<file path="src/rtl/dst_drain.sv">
`default_nettype none
// ============================================================================
// Module   : dst_drain
// Purpose  : Read-side controller for the double-banked dst buffer. Streams
//            each finished 64-word bank out on a valid/ready master port and
//            hands banks back to the writer.
// Revision : 1.0 - initial release
// ============================================================================
module dst_drain #(
    parameter int DW    = 32,
    parameter int AW    = 6,
    parameter int DEPTH = 2
) (
    input  logic          clk,
    input  logic          rst_n,
    input  logic          out_fin,
    output logic          wr_bank,
    output logic          dst_full,
    output logic          rd_en,
    output logic [AW:0]   rd_addr,
    input  logic [DW-1:0] rd_data,
    output logic          m_valid,
    input  logic          m_ready,
    output logic [DW-1:0] m_data,
    output logic          m_last,
    output logic          drain_busy,
    output logic          blk_done,
    output logic          err
);

    localparam logic [AW:0] c_BLK_LEN  = {1'b1, {AW{1'b0}}};
    localparam logic [AW:0] c_LAST_ADR = {1'b0, {AW{1'b1}}};
    localparam logic [1:0]  c_DEPTH    = 2'(DEPTH);

    typedef enum logic [0:0] {
        S_IDLE = 1'b0,
        S_RUN  = 1'b1
    } state_t;

    state_t          r_state;
    state_t          w_state_nxt;
    logic [1:0]      r_pend;
    logic            r_wr_bank;
    logic            r_rd_bank;
    logic [AW:0]     r_issued;
    logic            r_inflight;
    logic            r_inflight_last;
    logic [1:0]      r_occ;
    logic            r_wptr;
    logic            r_rptr;
    logic [DW-1:0]   r_fifo_data [2];
    logic [1:0]      r_fifo_last;
    logic            r_err;
    logic            r_blk_done;

    logic            w_full;
    logic            w_valid;
    logic            w_pop;
    logic            w_last_hs;
    logic            w_accept;
    logic [1:0]      w_load;
    logic            w_room;
    logic            w_rd_en;
    logic [1:0]      w_set;
    logic [1:0]      w_clr;

    assign w_full    = r_pend[0] & r_pend[1];
    assign w_valid   = (r_occ != 2'd0);
    assign w_pop     = w_valid & m_ready;
    assign w_last_hs = w_pop & r_fifo_last[r_rptr];
    assign w_accept  = out_fin & ~w_full;
    // Reads in flight plus buffered words, after this cycle's pop
    assign w_load    = r_occ + {1'b0, r_inflight} - {1'b0, w_pop};
    assign w_room    = (w_load < c_DEPTH);
    assign w_set     = w_accept  ? (r_wr_bank ? 2'b10 : 2'b01) : 2'b00;
    assign w_clr     = w_last_hs ? (r_rd_bank ? 2'b10 : 2'b01) : 2'b00;

    always_ff @(posedge clk or negedge rst_n) begin
        if (!rst_n) begin
            r_state <= S_IDLE;
        end else begin
            r_state <= w_state_nxt;
        end
    end

    always_comb begin
        w_state_nxt = r_state;
        w_rd_en     = 1'b0;
        case (r_state)
            S_IDLE: begin
                if (r_pend[r_rd_bank]) begin
                    w_rd_en     = w_room;
                    w_state_nxt = S_RUN;
                end
            end
            S_RUN: begin
                w_rd_en = (r_issued != c_BLK_LEN) & w_room;
                // Chain straight into the other bank when it is already waiting
                if (w_last_hs) begin
                    w_state_nxt = r_pend[~r_rd_bank] ? S_RUN : S_IDLE;
                end
            end
            default: w_state_nxt = S_IDLE;
        endcase
    end

    always_ff @(posedge clk or negedge rst_n) begin
        if (!rst_n) begin
            r_pend          <= 2'b00;
            r_wr_bank       <= 1'b0;
            r_rd_bank       <= 1'b0;
            r_issued        <= '0;
            r_inflight      <= 1'b0;
            r_inflight_last <= 1'b0;
            r_occ           <= 2'd0;
            r_wptr          <= 1'b0;
            r_rptr          <= 1'b0;
            r_fifo_data[0]  <= '0;
            r_fifo_data[1]  <= '0;
            r_fifo_last     <= 2'b00;
            r_err           <= 1'b0;
            r_blk_done      <= 1'b0;
        end else begin
            r_pend     <= (r_pend & ~w_clr) | w_set;
            r_blk_done <= w_last_hs;
            if (w_accept) begin
                r_wr_bank <= ~r_wr_bank;
            end
            if (out_fin & w_full) begin
                r_err <= 1'b1;
            end
            if (w_last_hs) begin
                r_rd_bank <= ~r_rd_bank;
                r_issued  <= '0;
            end else if (w_rd_en) begin
                r_issued <= r_issued + 1'b1;
            end
            r_inflight      <= w_rd_en;
            r_inflight_last <= w_rd_en & (r_issued == c_LAST_ADR);
            if (r_inflight) begin
                r_fifo_data[r_wptr] <= rd_data;
                r_fifo_last[r_wptr] <= r_inflight_last;
                r_wptr              <= ~r_wptr;
            end
            if (w_pop) begin
                r_rptr <= ~r_rptr;
            end
            r_occ <= r_occ + {1'b0, r_inflight} - {1'b0, w_pop};
        end
    end

    assign wr_bank    = r_wr_bank;
    assign dst_full   = w_full;
    assign rd_en      = w_rd_en;
    assign rd_addr    = {r_rd_bank, r_issued[AW-1:0]};
    assign m_valid    = w_valid;
    assign m_data     = r_fifo_data[r_rptr];
    assign m_last     = w_valid & r_fifo_last[r_rptr];
    assign drain_busy = (r_state == S_RUN) | w_valid;
    assign blk_done   = r_blk_done;
    assign err        = r_err;

endmodule
`default_nettype wire

</file>
<file path="config.mk">
export PLATFORM = ihp-sg13g2
export DESIGN_NAME = dst_drain
export DESIGN_NICKNAME = d
export VERILOG_FILES = /design/src/rtl/dst_drain.sv
export SDC_FILE = /design/constraint.sdc
export NUM_CORES = 1
export LEC_CHECK = 0
export BUFFER_PORTS_ARGS = -buffer_cell sg13g2_buf_4
export CAP_MARGIN = 20
export CORE_MARGIN = 20
export CORE_UTILIZATION = 30
export DETAILED_ROUTE_END_ITERATION = 6
export PLACE_DENSITY_LB_ADDON = 0.2
export SLEW_MARGIN = 10
export SYNTH_ARGS = -nofsm -noshare
export SYNTH_HDL_FRONTEND = slang
export SYNTH_SLANG_ARGS = --single-unit
</file>
<file path="constraint.sdc">
create_clock -name clk -period 4.3 [get_ports clk]
set_clock_uncertainty 0.2 [all_clocks]
set_input_delay 0.215 -clock clk [delete_from_list [all_inputs] [get_ports clk]]
set_output_delay 0.215 -clock clk [all_outputs]
set_load 0.05 [all_outputs]
</file>
<file path="ihp-sg13g2_excerpts/config.mk">
# Some lines of ihp-sg13g2/config.mk
# The design's config.mk overrides what is set with ?=.
export DONT_USE_CELLS += \
sg13g2_lgcp_1 \
sg13g2_sighold \
sg13g2_slgcp_1 \
sg13g2_dfrbp_2
export IO_PLACER_V ?= Metal2
export IO_PLACER_H ?= Metal3
export CORE_MARGIN ?= 17.5
export PLACE_DENSITY ?= 0.65
export MIN_ROUTING_LAYER    ?= Metal2
export MAX_ROUTING_LAYER    ?= Metal5
</file>
<file path="ihp-sg13g2_excerpts/tech.lef">
# Some lines of ihp-sg13g2/lef/sg13g2_tech.lef
LAYER Metal1
  TYPE ROUTING ;
  DIRECTION HORIZONTAL ;
  PITCH 0.42 ;
  WIDTH 0.16 ;
END Metal1
LAYER Metal2
  TYPE ROUTING ;
  DIRECTION VERTICAL ;
  PITCH 0.48 ;
  WIDTH 0.20 ;
END Metal2
LAYER Metal3
  TYPE ROUTING ;
  DIRECTION HORIZONTAL ;
  PITCH 0.42 ;
  WIDTH 0.20 ;
END Metal3
LAYER Metal4
  TYPE ROUTING ;
  DIRECTION VERTICAL ;
  PITCH 0.48 ;
  WIDTH 0.20 ;
END Metal4
LAYER Metal5
  TYPE ROUTING ;
  DIRECTION HORIZONTAL ;
  PITCH 0.42 ;
  WIDTH 0.20 ;
END Metal5
# Some lines of ihp-sg13g2/lef/sg13g2_stdcell.lef
SITE CoreSite
  CLASS CORE ;
  SIZE 0.48 BY 3.78 ;
END CoreSite
</file>
<file path="ihp-sg13g2_excerpts/setRC.tcl">
# Some lines of ihp-sg13g2/setRC.tcl
# kohm/um and pF/um, for estimates until the routed wires are extracted.
set_layer_rc -layer Metal2 -resistance 2.53519E-03 -capacitance 1.69121E-04
set_layer_rc -layer Metal3 -resistance 1.54329E-03 -capacitance 1.82832E-04
set_layer_rc -layer Metal4 -resistance 6.31424E-04 -capacitance 1.66454E-04
set_layer_rc -layer Metal5 -resistance 6.84051E-04 -capacitance 8.57431E-05
set_wire_rc -signal -resistance 2.07259E-03 -capacitance 1.73072E-04
set_wire_rc -clock -resistance 2.48603E-03 -capacitance 1.44812E-04
</file>
<file path="ihp-sg13g2_excerpts/cells.lib">
/* Excerpt of the cell library that the flow read, with its values unchanged. It holds, for a
   selection of cell families, the type with the most total area after synthesis. Some cells of the
   worst setup path after layout are included. Some of that path's arcs have their delay table, with
   only the index points near the path's slews and loads. Where several tables fit an arc's edges,
   the slowest sets its delay; tables that set no delay on this path are left out. Other cells,
   attributes and tables are omitted. */
/* ihp-sg13g2/lib/sg13g2_stdcell_typ_1p20V_25C.lib */
library (sg13g2_stdcell_typ_1p20V_25C) {
  delay_model : table_lookup;
  capacitive_load_unit (1,pf);
  leakage_power_unit : "1pW";
  time_unit : "1ns";
  voltage_unit : "1V";
  input_threshold_pct_fall : 50;
  input_threshold_pct_rise : 50;
  nom_temperature : 25;
  nom_voltage : 1.2;
  output_threshold_pct_fall : 50;
  output_threshold_pct_rise : 50;
  slew_lower_threshold_pct_fall : 20;
  slew_lower_threshold_pct_rise : 20;
  slew_upper_threshold_pct_fall : 80;
  slew_upper_threshold_pct_rise : 80;
  operating_conditions (sg13g2_stdcell_typ_1p20V_25C) {
    process : 1;
    temperature : 25;
    voltage : 1.2;
  }
  lu_table_template (TIMING_DELAY_7x7ds1) {
    variable_1 : input_net_transition;
    variable_2 : total_output_net_capacitance;
  }
  cell (sg13g2_a221oi_1) {
    area : 14.5152;
    pin (Y) {
      direction : "output";
      function : "!((A1*A2)+(B1*B2)+C1)";
      max_capacitance : 0.3;
      timing () {
        related_pin : "A2";
        timing_sense : negative_unate;
        timing_type : combinational;
        when : "(A1 * B1 * !B2 * !C1)";
        cell_rise (TIMING_DELAY_7x7ds1) {
          index_1 ("0.0186, 0.0966");
          index_2 ("0.001, 0.0234, 0.039");
          values ( \
            "0.118621, 0.318279, 0.455509", \
            "0.148888, 0.349803, 0.48724" \
          );
        }
      }
    }
    pin (A1) {
      direction : "input";
      capacitance : 0.00296655;
    }
    pin (A2) {
      direction : "input";
      capacitance : 0.00300247;
    }
    pin (B1) {
      direction : "input";
      capacitance : 0.00292453;
    }
    pin (B2) {
      direction : "input";
      capacitance : 0.00302059;
    }
    pin (C1) {
      direction : "input";
      capacitance : 0.0028559;
    }
  }
  cell (sg13g2_buf_1) {
    area : 7.2576;
    cell_leakage_power : 110.317;
    pin (X) {
      direction : "output";
      function : "A";
      max_capacitance : 0.3;
    }
    pin (A) {
      direction : "input";
      capacitance : 0.00226339;
    }
  }
  cell (sg13g2_buf_4) {
    area : 14.5152;
    pin (X) {
      direction : "output";
      function : "A";
      max_capacitance : 1.2;
      timing () {
        related_pin : "A";
        timing_sense : positive_unate;
        timing_type : combinational;
        cell_fall (TIMING_DELAY_7x7ds1) {
          index_1 ("0.0186, 0.0966");
          index_2 ("0.001, 0.0936");
          values ( \
            "0.0624446, 0.126646", \
            "0.0998451, 0.165055" \
          );
        }
      }
    }
    pin (A) {
      direction : "input";
      capacitance : 0.00370215;
    }
  }
  cell (sg13g2_dfrbpq_1) {
    area : 48.9888;
    cell_leakage_power : 510.516;
    pin (Q) {
      direction : "output";
      function : "IQ";
      max_capacitance : 0.3;
    }
    pin (CLK) {
      direction : "input";
      capacitance : 0.00276968;
    }
    pin (D) {
      direction : "input";
      capacitance : 0.00141962;
    }
    pin (RESET_B) {
      direction : "input";
      capacitance : 0.00508666;
    }
    ff (IQ,IQN) {
      clear : "RESET_B'";
      clocked_on : "CLK";
      next_state : "D";
    }
  }
  cell (sg13g2_dlygate4sd3_1) {
    area : 16.3296;
    pin (X) {
      direction : "output";
      function : "A";
      max_capacitance : 0.3;
      timing () {
        related_pin : "A";
        timing_sense : positive_unate;
        timing_type : combinational;
        cell_fall (TIMING_DELAY_7x7ds1) {
          index_1 ("0.0186, 0.0966");
          index_2 ("0.001, 0.0234, 0.039");
          values ( \
            "0.35893, 0.437052, 0.476526", \
            "0.402075, 0.480173, 0.51913" \
          );
        }
      }
    }
    pin (A) {
      direction : "input";
      capacitance : 0.00150175;
    }
  }
  cell (sg13g2_mux2_1) {
    area : 18.144;
    cell_leakage_power : 246.339;
    pin (X) {
      direction : "output";
      function : "(!S*A0)+(S*A1)";
      max_capacitance : 0.3;
      timing () {
        related_pin : "S";
        timing_sense : negative_unate;
        timing_type : combinational;
        when : "(A0 * !A1)";
        cell_fall (TIMING_DELAY_7x7ds1) {
          index_1 ("0.0186, 0.0966");
          index_2 ("0.001, 0.0234, 0.039");
          values ( \
            "0.138607, 0.204684, 0.240811", \
            "0.171992, 0.237997, 0.274246" \
          );
        }
      }
    }
    pin (A0) {
      direction : "input";
      capacitance : 0.00278055;
    }
    pin (A1) {
      direction : "input";
      capacitance : 0.00288461;
    }
    pin (S) {
      direction : "input";
      capacitance : 0.00505031;
    }
  }
  cell (sg13g2_nor2b_2) {
    area : 12.7008;
    pin (Y) {
      direction : "output";
      function : "!(A+!B_N)";
      max_capacitance : 0.6;
      timing () {
        related_pin : "A";
        timing_sense : negative_unate;
        timing_type : combinational;
        cell_rise (TIMING_DELAY_7x7ds1) {
          index_1 ("0.0186, 0.0966");
          index_2 ("0.001, 0.0468");
          values ( \
            "0.0307219, 0.166918", \
            "0.0513053, 0.202243" \
          );
        }
      }
    }
    pin (A) {
      direction : "input";
      capacitance : 0.00567165;
    }
    pin (B_N) {
      direction : "input";
      capacitance : 0.00268047;
    }
  }
}
</file>
* After elaboration in Yosys (flattened, before gate mapping)
Cells that the tools add are included.
Cells by class: $add $sub $neg 3, multiply operators 0, div/mod/pow operators 0, order comparisons 9, equal/unequal tests 2, shift-type cells 0, muxes and demuxes 27, bitwise gates (word level) 20, reduce and logical (&&, ||, !) cells 4
Operators with widths (number):
- $mux W32 | 4
- $bwmux W64 | 1
- $demux W32 S1 | 1
- $mux W7 | 2
- $mux W1 | 11
- $and A1 B1 Y1 | 8
- $lt A1 B2 Y1 const B | 4
- $mux W2 | 4
- $add A7 B1 Y7 const B | 1
- $eq A7 B6 Y1 const B | 1
- $ne A7 B7 Y1 const B | 1
- $not A1 Y1 | 6
- $ge A2 B2 Y1 const B | 2
- $not A1 Y2 | 2
- $pmux W1 S2 | 2
- $reduce_bool A2 Y1 | 2
- $add A2 B1 Y2 | 1
- $and A2 B2 Y2 | 1
- $bwmux W2 | 1
- $logic_and A1 B1 Y1 | 2
- $lt A2 B1 Y1 const B | 1
- $lt A2 B2 Y1 const B | 1
- $not A2 Y2 | 1
- $or A2 B2 Y2 | 1
- 4 further kinds | 4
Word-level totals: bits in registers 86, latch bits 0, memory bits (writable) 0, memory bits (read-only) 0, input port bits 36, output and inout bits 47, logic and storage cells 80, memories 0

* Logic depth before layout (Yosys ltp)
word-level depth 8, mapped depth 8, mapped depth without buffers 7

* Least setup slack after synthesis
OpenSTA, ideal clock, no wires.
path kind reg-to-reg, start point register r_occ[1], end point register r_issued[6], data arrival time 1.130 ns, setup slack 2.848 ns, stages on the path, launching flop included 8, buffers on the path 1, period minus slack after synthesis 1.452 ns, path through dfrbpq_1 -> or2_2 -> and2_1 -> nand2_1 -> inv_1 -> buf_1 -> nor2_1 -> mux2_1
On the way: elaborated cells on any way between the ends 11, those cells by class add/sub: 2; order compare: 1; mux: 3; bitwise: 3; reduce/logical: 2
RTL lines:
- start: declaration | line 48 | logic [1:0] r_occ;
- start signal: assignment | line 148 | r_occ <= r_occ + {1'b0, r_inflight} - {1'b0, w_pop};
- $reduce_bool A2 Y1 (*) | line 68 | assign w_valid = (r_occ != 2'd0);
- named net m_valid | line 22 | output logic m_valid,
- $and A1 B1 Y1 (*) | line 69 | assign w_pop = w_valid & m_ready;
- $and A1 B1 Y1 (*) | line 70 | assign w_last_hs = w_pop & r_fifo_last[r_rptr];
- named net w_last_hs | line 59 | logic w_last_hs;
- $mux W7 or $reduce_bool A2 Y1 (tied branches)
- end signal: assignment | line 136 | r_issued <= r_issued + 1'b1;
- end: declaration | line 45 | logic [AW:0] r_issued;
The timed path passes the listed nets; every way through them passes the cells marked *. A chain may end at the register's enable or synchronous reset.

* Final worst setup path
start point input port m_ready, end point output port rd_en
On the way: longest elaborated chain between the ends 5, elaborated cells on any way between the ends 6, those cells by class add/sub: 1; order compare: 1; mux: 2; bitwise: 2
Ends and longest elaborated chain:
- start: declaration | line 23 | input logic m_ready,
- $and A1 B1 Y1 (*) | line 69
- $sub A2 B1 Y2 (*) | line 73 | assign w_load = r_occ + {1'b0, r_inflight} - {1'b0, w_pop};
- $lt A2 B2 Y1 (*) | line 74 | assign w_room = (w_load < c_DEPTH);
- $and A1 B1 Y1 or $mux W1 (tied branches) | line 97, 91
- $pmux W1 S2 (*) | line 89 | case (r_state)
- end: declaration | line 19 | output logic rd_en,
Every way passes the cells marked *; elsewhere a longest branch is shown, timed or not.

* The excerpt's cells in the synthesized netlist
Instances and area:
- dfrbpq_1 | number 86, area 4213.0 sq um
- mux2_1 | number 102, area 1850.7 sq um
- buf_1 | number 17, area 123.4 sq um
- a221oi_1 | number 1, area 14.5 sq um
- nor2b_2 | number 1, area 12.7 sq um
- other types (20) | number 72, area 680.4 sq um
- total | number 279, area 6894.7 sq um

* Cell delays on the worst setup path of the routed design
Loads are pin plus wire capacitance. Wire resistance can move a delay away from a plain table lookup.
Launch: path kind input-to-output, input arrival 0.2150 ns
Arcs:
- dlygate4sd3_1 | timing arc A to X, transitions fall to fall, input wire delay 0.0000 ns, slew at the input 0.0001 ns, load capacitance 0.0040 pF, arc delay 0.3592 ns
- buf_4 | timing arc A to X, transitions fall to fall, input wire delay 0.0000 ns, slew at the input 0.0397 ns, load capacitance 0.0168 pF, arc delay 0.0835 ns
- nor2b_2 | timing arc A to Y, transitions fall to rise, input wire delay 0.0002 ns, slew at the input 0.0278 ns, load capacitance 0.0096 pF, arc delay 0.0588 ns
- mux2_1 | timing arc S to X, transitions rise to fall, input wire delay 0.0001 ns, slew at the input 0.0564 ns, load capacitance 0.0068 pF, arc delay 0.1719 ns
- a221oi_1 | timing arc A2 to Y, transitions fall to rise, input wire delay 0.0001 ns, slew at the input 0.0452 ns, load capacitance 0.0340 pF, arc delay 0.4221 ns
- buf_4 | timing arc A to X, transitions rise to rise, input wire delay 0.0004 ns, slew at the input 0.4732 ns, load capacitance 0.0531 pF, arc delay 0.2651 ns
At the end point: data arrival time 1.5774 ns, data required time 3.8850 ns, setup slack 2.3076 ns

==> results by group <==
Power
  • Leak: just under 0.9 uW
  • Int Power: 2925 uW
  • Sw Pwr: between 1000 and 1500 uW
  • Total power: just over 4000 uW
  • Logic pwr share: approximately two fifths
  • Power per Cell Area: approximately 440 nW/um^2
  • Max VDD drop: roughly 0.0033 V
  • Seq pwr share: approximately two fifths
  • Switching share of power: between 20% and 30%
  • Clk pwr share: 19.7%

Clock network
  • Clk buf depth: 2
  • CTS Sinks: between 80 and 90
  • CTS resizes: 0
  • Clock latency on the worst-skew pair: 0.29 ns
  • Setup repair bufs after CTS: 0
  • TritonCTS clock tree: done
  • Clk slew on worst S/H paths: approximately 0.03 ns
  • H-Tree Depth: 4
  • Clock Root Buffer: buf_8
  • CTS Buf Count: 17
  • Hold_buf cts: 35

Logic synthesis
  • Synth Cell Area: ~6900 sq um
  • Syn_nets: about 320
  • Mean Syn Cell Area: 24.71 sq um
  • Area share of xor/xnor cells in the synthesized design: under 10%
  • Synth area leaders: dfrbpq_1, mux2_1, buf_1
  • Compound-cell area share of the yosys netlist: approximately 3.2%
  • Synth Register Bits: 86
  • Syn. warnings: 1
  • Largest family of logic cells by synthesized area: multiplexers
  • Post-synthesis mux area share: roughly 27%
  • Post-synth top area share: between 60% and 70%
  • Yosys top cell by area: dfrbpq_1
  • Seq/Total Area, Yosys: about three fifths
  • Simple-gate area share of the yosys netlist: under 10%
  • Post-synth cell types: 25
  • Mapped Cells: roughly 280

Timing
  • Fmax: about 500 MHz
  • Final hold violation count: 0
  • Max-fanout violation count: 1
  • Final setup violation count: 0
  • Crit path time final: around 2.0 ns
  • Post-route clock period utilization: a little under half
  • Max-slew violations: 0
  • Setup TNS: 0 ns
  • Worst slew pin tran: approximately 0.47 ns
  • RSZ-0062 raised after global routing: false
  • Slack of the critical path: between 2 and 2.5 ns
  • Slew headroom: 81.12%

Global routing
  • Initial antenna violation count: 0
  • Vias in the first global route: between 2000 and 3000
  • Total global-route track usage: under 10%
  • GR Overflow Total: 0
  • Largest net degree at the start of global routing: 17
  • First-pass GRT wire length: between 15 and 20 mm

Final layout
  • Antenna diodes: 0
  • Finished Layout Cells: around 430
  • Share of post-route cells with drive strength above 1: between 20% and 30%
  • Most frequent cells in the layout: mux2_1, dfrbpq_1, buf_4
  • Multi-input gate area: roughly 2500 sq um
  • Layout Utilization: roughly 43%
  • Sequential cell area: about 4200 sq um
  • Area delta synth->final: 37.89%
  • Final net count: 460
  • Commonest non-fill, non-tap cell in the layout: mux2_1
  • Filler instances: approximately 1300

Critical path
  • Worst-path fanout max: 8
  • Reg2Reg Depth: 5
  • CP Launch Type: input port
  • WP data required: slightly below 4 ns
  • R2R Path End: r_fifo_data[59]
  • Critical path class: in2out
  • Worst setup EP type: primary output
  • Critical Path AT: around 1.6 ns
  • R2R setup slack: about 2.6 ns
  • Reg2reg start: r_inflight

Run status
  • Failing checks: fanout limit
  • Status: finished, violations left

Die
  • Die Area: ~37000 sq um
  • Initial Util: 30.93%
  • Die H: 191.6 um
  • IO Count: slightly above 80
  • Row cnt: 39
  • Tap cell count: 0
  • Core box area: 22290 sq um
  • Die width: 191.6 um

Min path
  • HP Start: r_wptr
  • Hold Path Stages: 1
  • Min-Delay Endpoint: r_wptr
  • Hold crit path type: reg2reg

Drt
  • Post-DRT Antenna Nets: 0
  • Metal3 WL: around 6 mm
  • First drt pass iteration count: 4
  • DRC errors left: 0
  • Metal4 WL: roughly 10 um
  • Via-to-Cell Ratio: just under 6
  • Metal2 wire length: around 6.5 mm
  • Vias: approximately 2500
  • Routed wire per std cell: 29.22 um
  • Max Used Layer: Metal4
  • 1st-iter DRT viols: 48
  • Final wirelength: about 13 mm

Placement
  • Placed insts: 370
  • Post-DP HPWL: roughly 9.7 mm
  • Input/output buffers: just over 80
  • Routability Congestion: a little under 0.5
  • Pre-CTS WS: between 2 and 3 ns

Job
  • Maxcap violations: 0
## how the worst max path moves through the flow
stage                     startpoint  slack [ns]         endpoint  cells past startpoint
after floorplan             r_occ[1]        2.85      r_issued[6]                      7
after global placement    r_inflight        2.57  r_fifo_data[57]                      5
after detailed placement  r_inflight        2.55  r_fifo_data[46]                      5
after CTS                     r_rptr        2.29       m_data[26]                      5
after global routing          r_rptr        2.20       m_data[26]                      5
final                        m_ready        2.31            rd_en                      6
## state kept, by name, indices dropped and copies added (netlist names)
name             flops
r_fifo_data         64
r_pend               2
wr_bank              1
r_issued             7
r_wptr               1
r_rd_bank            1
r_occ                2
r_inflight           1
blk_done             1
r_fifo_last          2
r_rptr               1
err                  1
r_inflight_last      1
r_state              1
## cells by family after synthesis
group           after synthesis
flops                        86
mux                         102
buf+inv                      30
xor+xnor                      6
simple gates                 34
compound gates               21
## routing by layer
layer / GRT usage, % / vias to the layer above
Metal2: 10.93 / 1150
Metal4: 0 / 0
Metal5: 0 / -
Metal3: 8.412 / 2
Metal1: - / 1346
## Yosys cell counts
cell and number:
nand2b_1 1, buf_2 1, and2_1 6, nand2_1 4, or2_2 1, xor2_1 1
and4_1 2, nand3_1 6, nor2_1 8, nor4_1 1, dfrbpq_1 86, a21oi_1 6
a221oi_1 1, nor2b_1 1, buf_1 17, buf_8 1, inv_1 11, mux2_1 102
o21ai_1 8, a21o_1 6, xnor2_1 5, nor2b_2 1, or2_1 1, and3_1 1
nand2_2 1
## through the flow
step / hold slack (ns) / instance area [sq um]
final: 0.08007 / 9507
after CTS: 0.08138 / 9507
after floorplan: 0.05884 / 6895
after detailed placement: 0.07086 / 8132
after global placement: 0.06942 / 8132
after global routing: 0.08797 / 9507
## power by group through the flow
stage                     registers [uW]  logic [uW]  clock network, uW
after floorplan                     1690        1140                  0
after global placement              1720        1620                  0
after detailed placement            1730        1620                  0
after CTS                           1720        1650                838
after global routing                1750        1720                866
final                               1720        1610                818
## worst max-delay path: stages
cell and delay, ns:
dlygate4sd3_1 0.36, buf_4 0.08, nor2b_2 0.06, mux2_1 0.17, a221oi_1 0.42, buf_4 0.27
## final cells by class
cell class / count / area share [%]
flip-flops and latches: 86 / 44.31
multi-input cells: 163 / 25.94
repair buffers: 145 / 20.67
clock buffers: 17 / 7.882
inverters: 11 / 0.6298
clock inverters: 10 / 0.5725
Power figures use the tool's default switching activity.
